**src/rtl/mch3d_pkg.sv**
```systemverilog
// Record format shared by the command decoder and the triangle serializer.
package mch3d_pkg;
  localparam int TRI_BYTES = 60;
  localparam int TRI_W     = 8 * TRI_BYTES;
endpackage

```
**src/rtl/triangle_serializer.sv**
```systemverilog
// Pops 480-bit triangle records and streams them MSB byte first into a byte FIFO,
// matching the byte order the command decoder reassembles.
module triangle_serializer
  import mch3d_pkg::*;
#(
  parameter int BYTES = TRI_BYTES,
  parameter int DW    = 8 * BYTES,
  parameter int CW    = 16
) (
  input  logic          clk,
  input  logic          rst,
  input  logic [DW-1:0] tri_rddata,
  input  logic          tri_empty,
  output logic          tri_pull,
  input  logic          byte_full,
  output logic [7:0]    byte_wrdata,
  output logic          byte_push,
  output logic          busy,
  output logic [CW-1:0] tri_count
);

  localparam int IW = (BYTES > 1) ? $clog2(BYTES) : 1;
  localparam logic [IW-1:0] LAST = IW'(BYTES - 1);

  typedef enum logic [1:0] {
    IDLE,
    LOAD,
    SEND
  } state_t;

  state_t          state, state_nxt;
  logic [DW-1:0]   shreg;
  logic [IW-1:0]   idx;

  always_ff @(posedge clk or posedge rst) begin
    if (rst) begin
      state     <= IDLE;
      shreg     <= '0;
      idx       <= '0;
      tri_count <= '0;
    end else begin
      state <= state_nxt;
      case (state)
        LOAD: begin
          shreg <= tri_rddata;
          idx   <= '0;
        end
        SEND: begin
          if (byte_push) begin
            shreg <= shreg << 8;
            idx   <= idx + 1'b1;
            if (idx == LAST) tri_count <= tri_count + 1'b1;
          end
        end
        default: ;
      endcase
    end
  end

  // The final-byte push and the next pull share a cycle so records run back to back.
  always_comb begin
    state_nxt = state;
    tri_pull  = 1'b0;
    byte_push = 1'b0;
    case (state)
      IDLE: begin
        if (!tri_empty) begin
          tri_pull  = 1'b1;
          state_nxt = LOAD;
        end
      end
      LOAD: state_nxt = SEND;
      SEND: begin
        if (!byte_full) begin
          byte_push = 1'b1;
          if (idx == LAST) begin
            if (!tri_empty) begin
              tri_pull  = 1'b1;
              state_nxt = LOAD;
            end else begin
              state_nxt = IDLE;
            end
          end
        end
      end
      default: state_nxt = IDLE;
    endcase
    // Strobes stay quiet while reset is held, even if the FIFO has data waiting.
    if (rst) begin
      tri_pull  = 1'b0;
      byte_push = 1'b0;
    end
  end

  assign byte_wrdata = shreg[DW-1 -: 8];
  assign busy        = (state != IDLE);

endmodule

```
**config.mk**
```make
export PLATFORM = ihp-sg13g2
export DESIGN_NAME = triangle_serializer
export DESIGN_NICKNAME = d
export VERILOG_FILES = /design/src/rtl/mch3d_pkg.sv /design/src/rtl/triangle_serializer.sv
export SDC_FILE = /design/constraint.sdc
export NUM_CORES = 1
export LEC_CHECK = 0
export BUFFER_PORTS_ARGS = -buffer_cell sg13g2_buf_2
export CELL_PAD_IN_SITES_DETAIL_PLACEMENT = 2
export CELL_PAD_IN_SITES_GLOBAL_PLACEMENT = 2
export CORE_MARGIN = 20
export CORE_UTILIZATION = 37
export DETAILED_ROUTE_END_ITERATION = 12
export PLACE_DENSITY = 0.79
export SYNTH_ARGS = -nofsm -noshare
export SYNTH_HDL_FRONTEND = slang
export SYNTH_SLANG_ARGS = --single-unit
```
**constraint.sdc**
```tcl
create_clock -name clk -period 4.9 [get_ports clk]
set_clock_uncertainty 0.05 [all_clocks]
set_input_delay 0.245 -clock clk [delete_from_list [all_inputs] [get_ports clk]]
set_output_delay 0.245 -clock clk [all_outputs]
set_load 0.02 [all_outputs]
```
Word level (Yosys, flattened, before mapping) --
Cells that the tools add are included.
Cells by class: add/subtract/negate cells 2, eq/ne operators 7, multiplexer cells 17, reductions and logical operators 6
Operator list (number):
- $pmux W480 S2 | 1
- $mux W480 | 1
- $add A16 B1 Y16 const B | 1
- $pmux W6 S2 | 1
- $mux W1 | 8
- $ne A2 B2 Y1 const B | 4
- $add A6 B1 Y6 const B | 1
- $eq A6 B6 Y1 const B | 1
- $mux W2 | 3
- $mux W6 | 1
- $pmux W2 S3 | 1
- $reduce_and A3 Y1 | 2
- $reduce_bool A2 Y1 | 2
- $eq A2 B1 Y1 const B | 1
- $eq A2 B2 Y1 const B | 1
- $logic_not A2 Y1 | 1
- $pmux W1 S2 | 1
- $reduce_and A2 Y1 | 1
Storage, ports and cells: register bits after elaboration 504, input bits 484, output and inout bits 27, word-level logic and storage cells 36

Longest topological paths before layout --
Gate-level depths: netlist of run 1.
depth after elaboration 5, depth in mapped cells 10, mapped depth without buffers 6

Least setup slack after synthesis of run 1 --
Ideal clock, no wire load.
path type in2reg, start input port rst, end register tri_count[15], library setup time 0.124 ns, arrival time 5.100 ns, data required time 4.726 ns, slack -0.374 ns, cell stages on the path 5, cells stage by stage inv_2 > nand2b_1 > nor4_2 > nand3_1 > xnor2_1
On the way: word-level cells in the longest chain between the ends 2
Ends and longest elaborated chain:
- start, declared | RTL line triangle_serializer.sv:11 | input logic rst,
- $mux W1 | RTL line triangle_serializer.sv:89 | if (rst) begin
- $reduce_and A3 Y1 (no source line)
- end signal, assigned | RTL line triangle_serializer.sv:52 | if (idx == LAST) tri_count <= tri_count + 1'b1;
- end, declared | RTL line triangle_serializer.sv:19 | output logic [CW-1:0] tri_count
No other way between the ends. A chain may end at the register's enable or synchronous reset.

Worst setup path in the final report of run 1 --
start register state[0], end register shreg[328]
On the way: word-level cells in the longest chain between the ends 5
Ends and longest elaborated chain:
- start, declared | RTL line triangle_serializer.sv:31 | state_t state, state_nxt;
- start signal, assigned | RTL line triangle_serializer.sv:42 | state <= state_nxt;
- $eq A2 B2 Y1 | RTL line triangle_serializer.sv:43, triangle_serializer.sv:65
- $mux W1 | RTL line triangle_serializer.sv:65 | case (state)
- $mux W1 | RTL line triangle_serializer.sv:89
- $ne A2 B2 Y1 (no source line)
- $reduce_and A2 Y1 (no source line)
- end signal, assigned | RTL line triangle_serializer.sv:45 | shreg <= tri_rddata;
- end signal, assigned | RTL line triangle_serializer.sv:50 | shreg <= shreg << 8;
- end, declared | RTL line triangle_serializer.sv:32 | logic [DW-1:0] shreg;
Several ways; a longest one is shown, not always the timed one.

==> results of run 1 <==
state kept, by name (all words and copies together), names as in the netlist:
signal and count:
state 2, idx 6, shreg 480, tri_count 16
logic make-up (layout without fill, tap and decap cells):
family          count (synthesis)  in the layout  share of synthesized area, %
simple gates                   58             58                          1.28
xor+xnor                       17             17                         0.552
mux                           945            945                          38.3
compound gates                 18             18                         0.377
flops                         504            504                          55.2
buf+inv                       151            858                          4.26
area by class of cell:
type                       count  share of cell area (%)
inverter                      18                   0.195
timing repair buffer         759                    12.2
multi-input combinational   1038                    34.2
clock buffer                  81                    6.92
sequential                   504                    46.5
critical path, delay by kind of cell, from the launching register on:
family                 cells  cell delay, ns
muxes                      2            0.34
and+or+nand+nor            1            0.17
buffers and inverters      8            1.78
DFF                        1            0.20
where the power goes:
group | switching, W | internal, W
logic | 0.00184 | 0.00320
registers | 0.000764 | 0.00839
clock network | 0.00126 | 0.00240
total | 0.00387 | 0.0140
timing repair:
item | in CTS | in global routing
setup buffers | 0 | 0
hold buffers | 3 | 4
endpoints found under the hold margin | 3 | 4
per-layer routing:
layer	track usage [%]	part of all wire [%]
Metal2	20.4	50
Metal3	16.0	49
Metal4	0	0.50
Metal5	0	0.00094
per-stage QoR:
step / hold slack (ns) / area (µm²) / worst slack (ns) / cells
final: 0.0670 / 53100 / 2.24 / 2400
after global routing: 0.0196 / 53100 / 2.04 / 2400
after CTS: 0.00193 / 53000 / 2.24 / 2396
after detailed placement: 0.236 / 49300 / 2.22 / 2312
after global placement: 0.220 / 49300 / 2.36 / 2312
after floorplan: 0.226 / 44700 / 1.70 / 1693
final timing paths:
check                                   start            to  slack (ns)  cells after the start
worst max-delay path                 state[0]    shreg[328]        2.24                     11
worst min-delay path            tri_rddata[3]      shreg[3]        0.07                      3
min in group asynchronous                 rst    shreg[464]        0.31                      3
max in group asynchronous                 rst    shreg[342]        2.99                      9
worst min register to register   tri_count[8]  tri_count[8]        0.25                      1
worst max register to register       state[0]    shreg[328]        2.24                     11
cells in the final DEF (no fill, tap or decap), drive strengths merged, types with 6 or more instances in the layout:
master,Yosys,final
dfrbpq,504,504
nand2,9,9
xnor2,13,13
dlygate4sd3,0,7
buf,133,833
o21ai,14,14
inv,18,18
nor2,6,6
nand3,19,19
mux2,945,945
==> results.sh, run 1 <==
export IMPL_outcome="finished, violations left"
export IMPL_failed_checks="max-fanout violations"
export IMPL_ctsHtreeMaxLevel=4
export IMPL_initialDrtViolationCount=556
export IMPL_count_of_max_cap_constraint_violations=0
export IMPL_syn_num_nets=2177
export IMPL_num_rows=91
export IMPL_rsz_0062_raised_after_global_routing="no"
export IMPL_filler_cell_count=7023
export IMPL_place_detailed_hpwl_um=87100
export IMPL_worst_ep_arrival_time_ns=2.82
export IMPL_syn_area_per_cell_um2=26.4
export IMPL_antenna_found_initial=0
export IMPL_vias_in_the_first_global_route=18300
export IMPL_timing_fmax_mhz=376
export IMPL_worst_slew_margin_rel_pct=86.2
export IMPL_multi_input_comb_area_um2=18100
export IMPL_layout_nets=2885
export IMPL_worst_slew_pin_transition_ns=0.347
export IMPL_final_layout_size_suffix_gt1_share_pct=25.0
export IMPL_yosysWarnings=1
export IMPL_final_util_pct=44.4
export IMPL_worst_path_max_fanout=8
export IMPL_power_static_leakage_nw=4540
export IMPL_wire_per_inst_um=44.5
export IMPL_metal2Wirelength_um=54000
export IMPL_power_per_cell_area_nw_per_um2=336
export IMPL_final_max_slew_violation_count=0
export IMPL_timing_final_hold_violations=0
export IMPL_initial_core_util_pct=37.4
export IMPL_setup_viol=0
export IMPL_synth_top_cells_by_area="dfrbpq_1, mux2_1, buf_4, buf_8, buf_1"
export IMPL_clock_root_buffer="buf_16"
export IMPL_tapcell_inserted=0
export IMPL_antenna_violating_nets_post_route=0
export IMPL_layout_worst_path_cycle_share_pct=54.2
export IMPL_clk_path_buf_depth=3
export IMPL_yosysMostFrequentCell="mux2_1"
export IMPL_netlist_top_cell_by_area="dfrbpq_1"
export IMPL_antenna_cells=0
export IMPL_ys_seq_area_share_pct=55.2
export IMPL_mappedNetlistArea_um2=44700
export IMPL_critical_path_cell_chain="nand2b_1, buf_1, buf_1, buf_1, buf_1, buf_1, buf_1, buf_1, buf_1, mux2_1, mux2_1"
export IMPL_critical_path_slowest_cell="buf_1"
export IMPL_fin_crit_ns=2.66
export IMPL_metal3_length_um=52400
export IMPL_grt_pass1_wl_um=152000
export IMPL_via_per_inst=6.40
export IMPL_die_area_um2=150000
export IMPL_synth_cell_types=30
export IMPL_power_total_w=0.0179
export IMPL_crit_required_ns=5.07
export IMPL_worst_setup_path_type="register to register"
export IMPL_grt_overflow_total=0
export IMPL_drc_errors=0
export IMPL_clk_pin_slew_worst_paths_ns=0.02
export IMPL_synth_cells=1693
export IMPL_io_pin_count=511
export IMPL_drt_pass1_iter_count=5
export IMPL_fin_setup_tns_ns=0
export IMPL_synthFlopType="dfrbpq_1"
export IMPL_cts_resized=0
export IMPL_globalplace_congestion=0.609
export IMPL_critical_path_max_stage_delay_ns=0.25
export IMPL_hold_path_class="input pin to register"
export IMPL_design_core_area_um2=120000
export IMPL_clock_sinks=504
export IMPL_number_of_max_fanout_violations_in_the_final_report=1
export IMPL_cts_tree="done"
export IMPL_cts_inserted_buffers=80
export IMPL_register_area_um2=24700
export IMPL_synth_seq_cells=504
export IMPL_cp_end_kind="register"
export IMPL_grtUsageTotal_pct=9.01
export IMPL_die_height_um=388
export IMPL_netlist_top_cells_count="mux2_1, dfrbpq_1, buf_1"
export IMPL_port_buffer_count=510
export IMPL_floorplan_die_width_um=388
export IMPL_vias=15400
export IMPL_critPathMostFrequentCell="buf_1"
export IMPL_worst_skew_pair_late_latency_ns=0.34
export IMPL_netlist_area_leader_share_pct=55.2
export IMPL_irDropWorstVdd_mv=3.06
export IMPL_grt_start_max_net_pins=17
export IMPL_layout_area_overhead_vs_synth_pct=18.7
export IMPL_dr_wl_metal4_um=538
export IMPL_cp_start_kind="register"
export IMPL_route_final_wire_length_um=107000
Power figures use the tool's default switching activity.
==> inputs of run 2 (changes only) <==
--- a/config.mk
+++ b/config.mk
@@ -5,13 +5,14 @@
 export SDC_FILE = /design/constraint.sdc
 export NUM_CORES = 1
 export LEC_CHECK = 0
+export ABC_AREA = 1
 export BUFFER_PORTS_ARGS = -buffer_cell sg13g2_buf_2
 export CELL_PAD_IN_SITES_DETAIL_PLACEMENT = 2
 export CELL_PAD_IN_SITES_GLOBAL_PLACEMENT = 2
 export CORE_MARGIN = 20
-export CORE_UTILIZATION = 37
+export CORE_UTILIZATION = 32
 export DETAILED_ROUTE_END_ITERATION = 12
-export PLACE_DENSITY = 0.79
+export PLACE_DENSITY = 0.8
 export SYNTH_ARGS = -nofsm -noshare
 export SYNTH_HDL_FRONTEND = slang
 export SYNTH_SLANG_ARGS = --single-unit
==> constraint.sdc (replaced) <==
create_clock -name clk -period 2.2 [get_ports clk]
set_clock_uncertainty 0.05 [all_clocks]
set_input_delay 0.11 -clock clk [delete_from_list [all_inputs] [get_ports clk]]
set_output_delay 0.11 -clock clk [all_outputs]
set_load 0.02 [all_outputs]
==> run 2 against run 1 <==
Against the previous run:
- final cell count grew 88%
- sequential power rose by 110%
- sequential share of layout area down 7.6 points
- register-to-register slack worse by 2.1 ns
- global-route usage rose by 3.7 points
- via count is 82% higher
- area after synthesis increased by 1.6%
- the run still ends with max-fanout violations unresolved
- final area grew 20%
- die area increased by 16%
==> results.sh, run 2 <==
export IMPL_postLayoutSetupSlackWorst_ns=0.159
export IMPL_netlist_top_cell_by_area="dfrbpq_1"
export IMPL_power_total_w=0.0410
export IMPL_drc_errors=0
export IMPL_timing_fmax_mhz=490
export IMPL_antenna_violating_nets_post_route=0
export IMPL_final_util_pct=45.6
export IMPL_worst_setup_path_type="input pin to register"
export IMPL_outcome="finished, violations left"
export IMPL_grt_start_max_net_pins=17
export IMPL_worst_skew_pair_late_latency_ns=0.35
export IMPL_yosysWarnings=1
export IMPL_synth_cell_types=25
export IMPL_cts_inserted_buffers=80
export IMPL_layout_cells_most_common="buf_2"
export IMPL_ys_seq_area_share_pct=54.4
export IMPL_final_layout_size_suffix_gt1_share_pct=14.8
export IMPL_timing_final_hold_violations=0
export IMPL_initial_core_util_pct=32.6
export IMPL_power_per_cell_area_nw_per_um2=646
export IMPL_clock_sinks=504
export IMPL_ctsHtreeMaxLevel=4
export IMPL_port_buffer_count=510
export IMPL_fin_setup_tns_ns=0
export IMPL_globalplace_congestion=0.582
export IMPL_grt_overflow_total=0
export IMPL_syn_area_per_cell_um2=14.2
export IMPL_via_per_inst=6.19
export IMPL_synth_top_cells_by_area="dfrbpq_1, o21ai_1, a21oi_1, nand2_1, nor2_1"
export IMPL_worst_path_max_fanout=8
export IMPL_die_height_um=417
export IMPL_worst_ep_arrival_time_ns=2.18
export IMPL_clk_path_buf_depth=3
export IMPL_irDropWorstVdd_mv=22.0
export IMPL_cp_end_kind="register"
export IMPL_synthFlopType="dfrbpq_1"
export IMPL_hold_path_class="input pin to register"
export IMPL_worst_slew_pin_transition_ns=0.691
export IMPL_final_max_slew_violation_count=0
export IMPL_count_of_max_cap_constraint_violations=0
export IMPL_drt_pass1_iter_count=5
export IMPL_largest_register="shreg"
export IMPL_grt_pass1_wl_um=248000
export IMPL_post_cts_hold_buffer_count=462
export IMPL_worst_slew_margin_rel_pct=72.4
export IMPL_netlist_area_leader_share_pct=54.4
export IMPL_synth_cells=3204
export IMPL_mappedNetlistArea_um2=45400
export IMPL_netlist_top_cells_count="dfrbpq_1, inv_1, nand2_1"
export IMPL_crit_required_ns=2.34
export IMPL_initialDrtViolationCount=1966
export IMPL_grtUsageTotal_pct=12.7
export IMPL_die_area_um2=174000
export IMPL_post_cts_setup_buffers=0
export IMPL_detailedPlace_worstSlack_ns=0.109
export IMPL_route_final_wire_length_um=175000
export IMPL_layout_cells_most_common_list="buf_2, dfrbpq_1, inv_1"
export IMPL_failed_checks="max-fanout violations"
export IMPL_tapcell_inserted=0
export IMPL_io_pin_count=511
export IMPL_largest_registers="shreg (480), tri_count (16), idx (6)"
export IMPL_power_static_leakage_nw=5130
export IMPL_cts_resized=0
export IMPL_fin_crit_ns=2.04
export IMPL_cp_start_kind="input pin"
export IMPL_rsz_0062_raised_after_global_routing="no"
export IMPL_floorplan_die_width_um=417
export IMPL_vias=27900
export IMPL_layout_worst_path_cycle_share_pct=92.8
export IMPL_dr_wl_metal4_um=11500
export IMPL_layout_area_overhead_vs_synth_pct=39.9
export IMPL_vias_in_the_first_global_route=28900
export IMPL_finalHoldWorstSlack_ns=0.0910
export IMPL_synth_seq_cells=504
export IMPL_place_detailed_hpwl_um=104000
export IMPL_metal3_length_um=63000
export IMPL_antenna_found_initial=19
export IMPL_design_core_area_um2=139000
export IMPL_cts_tree="done"
export IMPL_largest_reg_flops=480
export IMPL_clk_pin_slew_worst_paths_ns=0.02
export IMPL_setup_viol=0
export IMPL_layout_nets=4980
export IMPL_wire_per_inst_um=38.9
export IMPL_clock_root_buffer="buf_16"
export IMPL_metal2Wirelength_um=101000
export IMPL_yosysMostFrequentCell="dfrbpq_1"
export IMPL_number_of_max_fanout_violations_in_the_final_report=1
export IMPL_num_rows=98
export IMPL_syn_num_nets=3688
run 2: final timing paths:
check,start,end,slack (ns),cells after the start
hold / removal,tri_rddata[457],shreg[457],0.09,5
hold reg to reg,tri_count[15],tri_count[15],0.25,1
min in group asynchronous,rst,shreg[60],0.47,4
max in group asynchronous,rst,shreg[432],0.91,6
setup / recovery,rst,shreg[450],0.16,12
setup reg to reg,state[0],shreg[435],0.19,9
run 2: power by group:
part,total [W],switching (W),internal (W)
clock network,0.00843,0.00307,0.00535
registers,0.0192,0.000893,0.0183
logic,0.0134,0.00898,0.00440
total,0.0410,0.0129,0.0281
run 2: cell families after synthesis:
family	count (synthesis)	share of synthesized area (%)
AO/OA/AOI/OAI	966	19.3
XOR/XNOR	9	0.288
buffers and inverters	721	9.79
flip-flops	504	54.4
AND/OR/NAND/NOR	1004	16.3
run 2: cell type report:
cell class / count / area, µm²
clock buffers: 81 / 3670
flip-flops and latches: 504 / 24700
diodes: 18 / 98.0
multi-input cells: 1979 / 16300
fillers: 9076 / 75900
inverters: 492 / 2700
repair buffers: 1439 / 16100
run 2: critical path, stage by stage:
cell           delay (ns)
dlygate4sd3_1        0.38
buf_2                0.12
nor3_2               0.13
nand2_1              0.12
nand2_1              0.41
buf_8                0.22
buf_8                0.09
buf_1                0.17
buf_1                0.15
buf_1                0.13
nand2_1              0.08
o21ai_1              0.06
run 2: routing by layer:
metal | vias to the layer above | share of wire (%) | track usage (%)
Metal1 | 13100 | - | -
Metal4 | 0 | 6.6 | 1.59
Metal3 | 905 | 36 | 16.2
Metal5 | - | 0 | 0
Metal2 | 13900 | 58 | 35.1
run 2: per-stage QoR:
stage / instance area, µm² / cells
after floorplan: 45400 / 3204
after global placement: 52000 / 3940
after detailed placement: 52100 / 3942
after CTS: 63300 / 4485
after global routing: 63500 / 4513
final: 63500 / 4513
==> inputs of run 3 (changes only) <==
==> constraint.sdc (replaced) <==
create_clock -name clk -period 2.2 [get_ports clk]
set_clock_uncertainty 0.05 [all_clocks]
set_input_delay 0.22 -clock clk [delete_from_list [all_inputs] [get_ports clk]]
set_output_delay 0.22 -clock clk [all_outputs]
set_load 0.02 [all_outputs]
==> run 3 against run 2 <==
Against the previous run:
- the flow still finishes with violations (max-fanout violations)
- core utilization fell by 5.5 points
- global-route usage decreased by 3.4 points
- routed wire length down 28%
- register-to-register slack better by 0.26 ns
- final cell count down 11%
- first-iteration DRC count decreased by 55%
- die area unchanged
- via count shrank 18%
- non-clock buffer count decreased by 465
- worst setup slack better by 0.29 ns
- worst hold slack improved by 0.011 ns
- sequential power about the same
- critical path type is now register to register
- critical endpoint is now shreg[250]
- largest cell class unchanged
- largest power group unchanged
==> results.sh, run 3 (synthesized netlist as in run 2, its figures left out) <==
export IMPL_clk_path_buf_depth=3
export IMPL_layout_area_overhead_vs_synth_pct=22.9
export IMPL_crit_required_ns=2.33
export IMPL_stdcell_area_um2=55800
export IMPL_drt_pass1_iter_count=5
export IMPL_design_core_area_um2=139000
export IMPL_hold_start="tri_rddata[394]"
export IMPL_grtUsageTotal_pct=9.34
export IMPL_place_detailed_hpwl_um=103000
export IMPL_via_per_inst=5.70
export IMPL_clock_root_buffer="buf_16"
export IMPL_holdPathEnd="shreg[394]"
export IMPL_die_height_um=417
export IMPL_worst_hold_path_num_cells=5
export IMPL_worst_skew_pair_late_latency_ns=0.33
export IMPL_total_placed_instance_area_um2=51900
export IMPL_postLayoutSetupSlackWorst_ns=0.453
export IMPL_globalplace_congestion=0.585
export IMPL_floorplan_die_width_um=417
export IMPL_timing_fmax_mhz=572
export IMPL_power_total_w=0.0390
export IMPL_initial_core_util_pct=32.6
export IMPL_power_per_cell_area_nw_per_um2=698
export IMPL_grt_start_max_net_pins=17
export IMPL_fin_crit_ns=1.75
export IMPL_worstReg2RegEnd="shreg[250]"
export IMPL_largest_register="shreg"
export IMPL_io_pin_count=511
export IMPL_largest_registers="shreg (480), tri_count (16), idx (6)"
export IMPL_power_static_leakage_nw=5430
export IMPL_clock_sinks=504
export IMPL_vias=23000
export IMPL_count_of_max_cap_constraint_violations=0
export IMPL_crit_reg2reg_launch="state[0]"
export IMPL_final_util_pct=40.0
export IMPL_grt_overflow_total=0
export IMPL_ctsHtreeMaxLevel=4
export IMPL_number_of_max_fanout_violations_in_the_final_report=1
export IMPL_hold_path_class="input pin to register"
export IMPL_rsz_0062_raised_after_global_routing="no"
export IMPL_wire_per_inst_um=31.4
export IMPL_filler_cell_count=9503
export IMPL_final_layout_size_suffix_gt1_share_pct=16.4
export IMPL_vias_in_the_first_global_route=25600
export IMPL_grt_pass1_wl_um=189000
export IMPL_port_buffer_count=510
export IMPL_outcome="finished, violations left"
export IMPL_worst_slew_pin_transition_ns=0.299
export IMPL_antenna_violating_nets_post_route=0
export IMPL_layout_nets=4515
export IMPL_timing_final_hold_violations=0
export IMPL_route_final_wire_length_um=127000
export IMPL_layout_worst_path_cycle_share_pct=79.4
export IMPL_antenna_cells=0
export IMPL_worst_slew_margin_rel_pct=88.1
export IMPL_worst_path_max_fanout=8
export IMPL_initialDrtViolationCount=886
export IMPL_die_area_um2=174000
export IMPL_clk_pin_slew_worst_paths_ns=0.03
export IMPL_detailedPlace_worstSlack_ns=0.366
export IMPL_fin_setup_tns_ns=0
export IMPL_final_max_slew_violation_count=0
export IMPL_cp_end_kind="register"
export IMPL_cts_resized=0
export IMPL_antenna_found_initial=0
export IMPL_tapcell_inserted=0
export IMPL_num_rows=98
export IMPL_r2r_slack_ns=0.45
export IMPL_setup_viol=0
export IMPL_layout_cells_most_common="buf_2"
export IMPL_worst_setup_path_type="register to register"
export IMPL_cts_tree="done"
export IMPL_reg2reg_depth=9
export IMPL_worst_ep_arrival_time_ns=1.88
export IMPL_cp_start_kind="register"
export IMPL_failed_checks="max-fanout violations"
export IMPL_layout_cells_most_common_list="buf_2, dfrbpq_1, inv_1"
export IMPL_largest_reg_flops=480
export IMPL_drc_errors=0
export IMPL_irDropWorstVdd_mv=17.5
export IMPL_cts_inserted_buffers=80
run 3: critical path, cell delays in order, from the launching register on:
cell and delay (ns):
dfrbpq_1 0.23, nor3_2 0.17, nand2_1 0.12, nand2_1 0.21
buf_8 0.15, buf_8 0.09, buf_1 0.16, buf_1 0.22
nand2_1 0.11, o21ai_1 0.08
run 3: timing repair:
item                                   4_1_cts  5_1_grt
hold buffers                                12        0
endpoints found under the hold margin       12        0
setup buffers                                0        0
run 3: area by class of cell:
type / count / area, µm² / share of cell area (%)
sequential: 504 / 24700 / 44.2
multi-input combinational: 1979 / 16300 / 29.2
timing repair buffer: 974 / 8470 / 15.2
clock buffer: 81 / 3670 / 6.58
inverter: 492 / 2700 / 4.83
run 3: report_power, final:
part           total, W  switching (W)  internal [W]
registers        0.0190       0.000680        0.0183
clock network   0.00819        0.00283       0.00535
logic            0.0117        0.00785       0.00390
total            0.0390         0.0114        0.0276
run 3: worst max-delay path by stage:
stage              from       endpoint  depth (start not counted)
6_report       state[0]     shreg[250]                          9
5_1_grt        state[0]     shreg[109]                          9
4_1_cts          idx[0]       tri_pull                          6
3_5_place_dp        rst     shreg[147]                         11
3_3_place_gp        rst  tri_count[15]                          8
2_1_floorplan       rst       tri_pull                          2
run 3: layer usage:
| layer | global-route usage, % | routed length (µm) |
|---|---|---|
| Metal5 | 0 | 0 |
| Metal4 | 0 | 1010 |
| Metal3 | 14.8 | 55400 |
| Metal2 | 23.4 | 70200 |
run 3: metrics by stage:
stage / hold slack [ns] / std cells
after floorplan: 0.229 / 3204
after global placement: 0.237 / 3935
after detailed placement: 0.232 / 3937
after CTS: 0.00512 / 4030
after global routing: 0.0142 / 4030
final: 0.102 / 4030
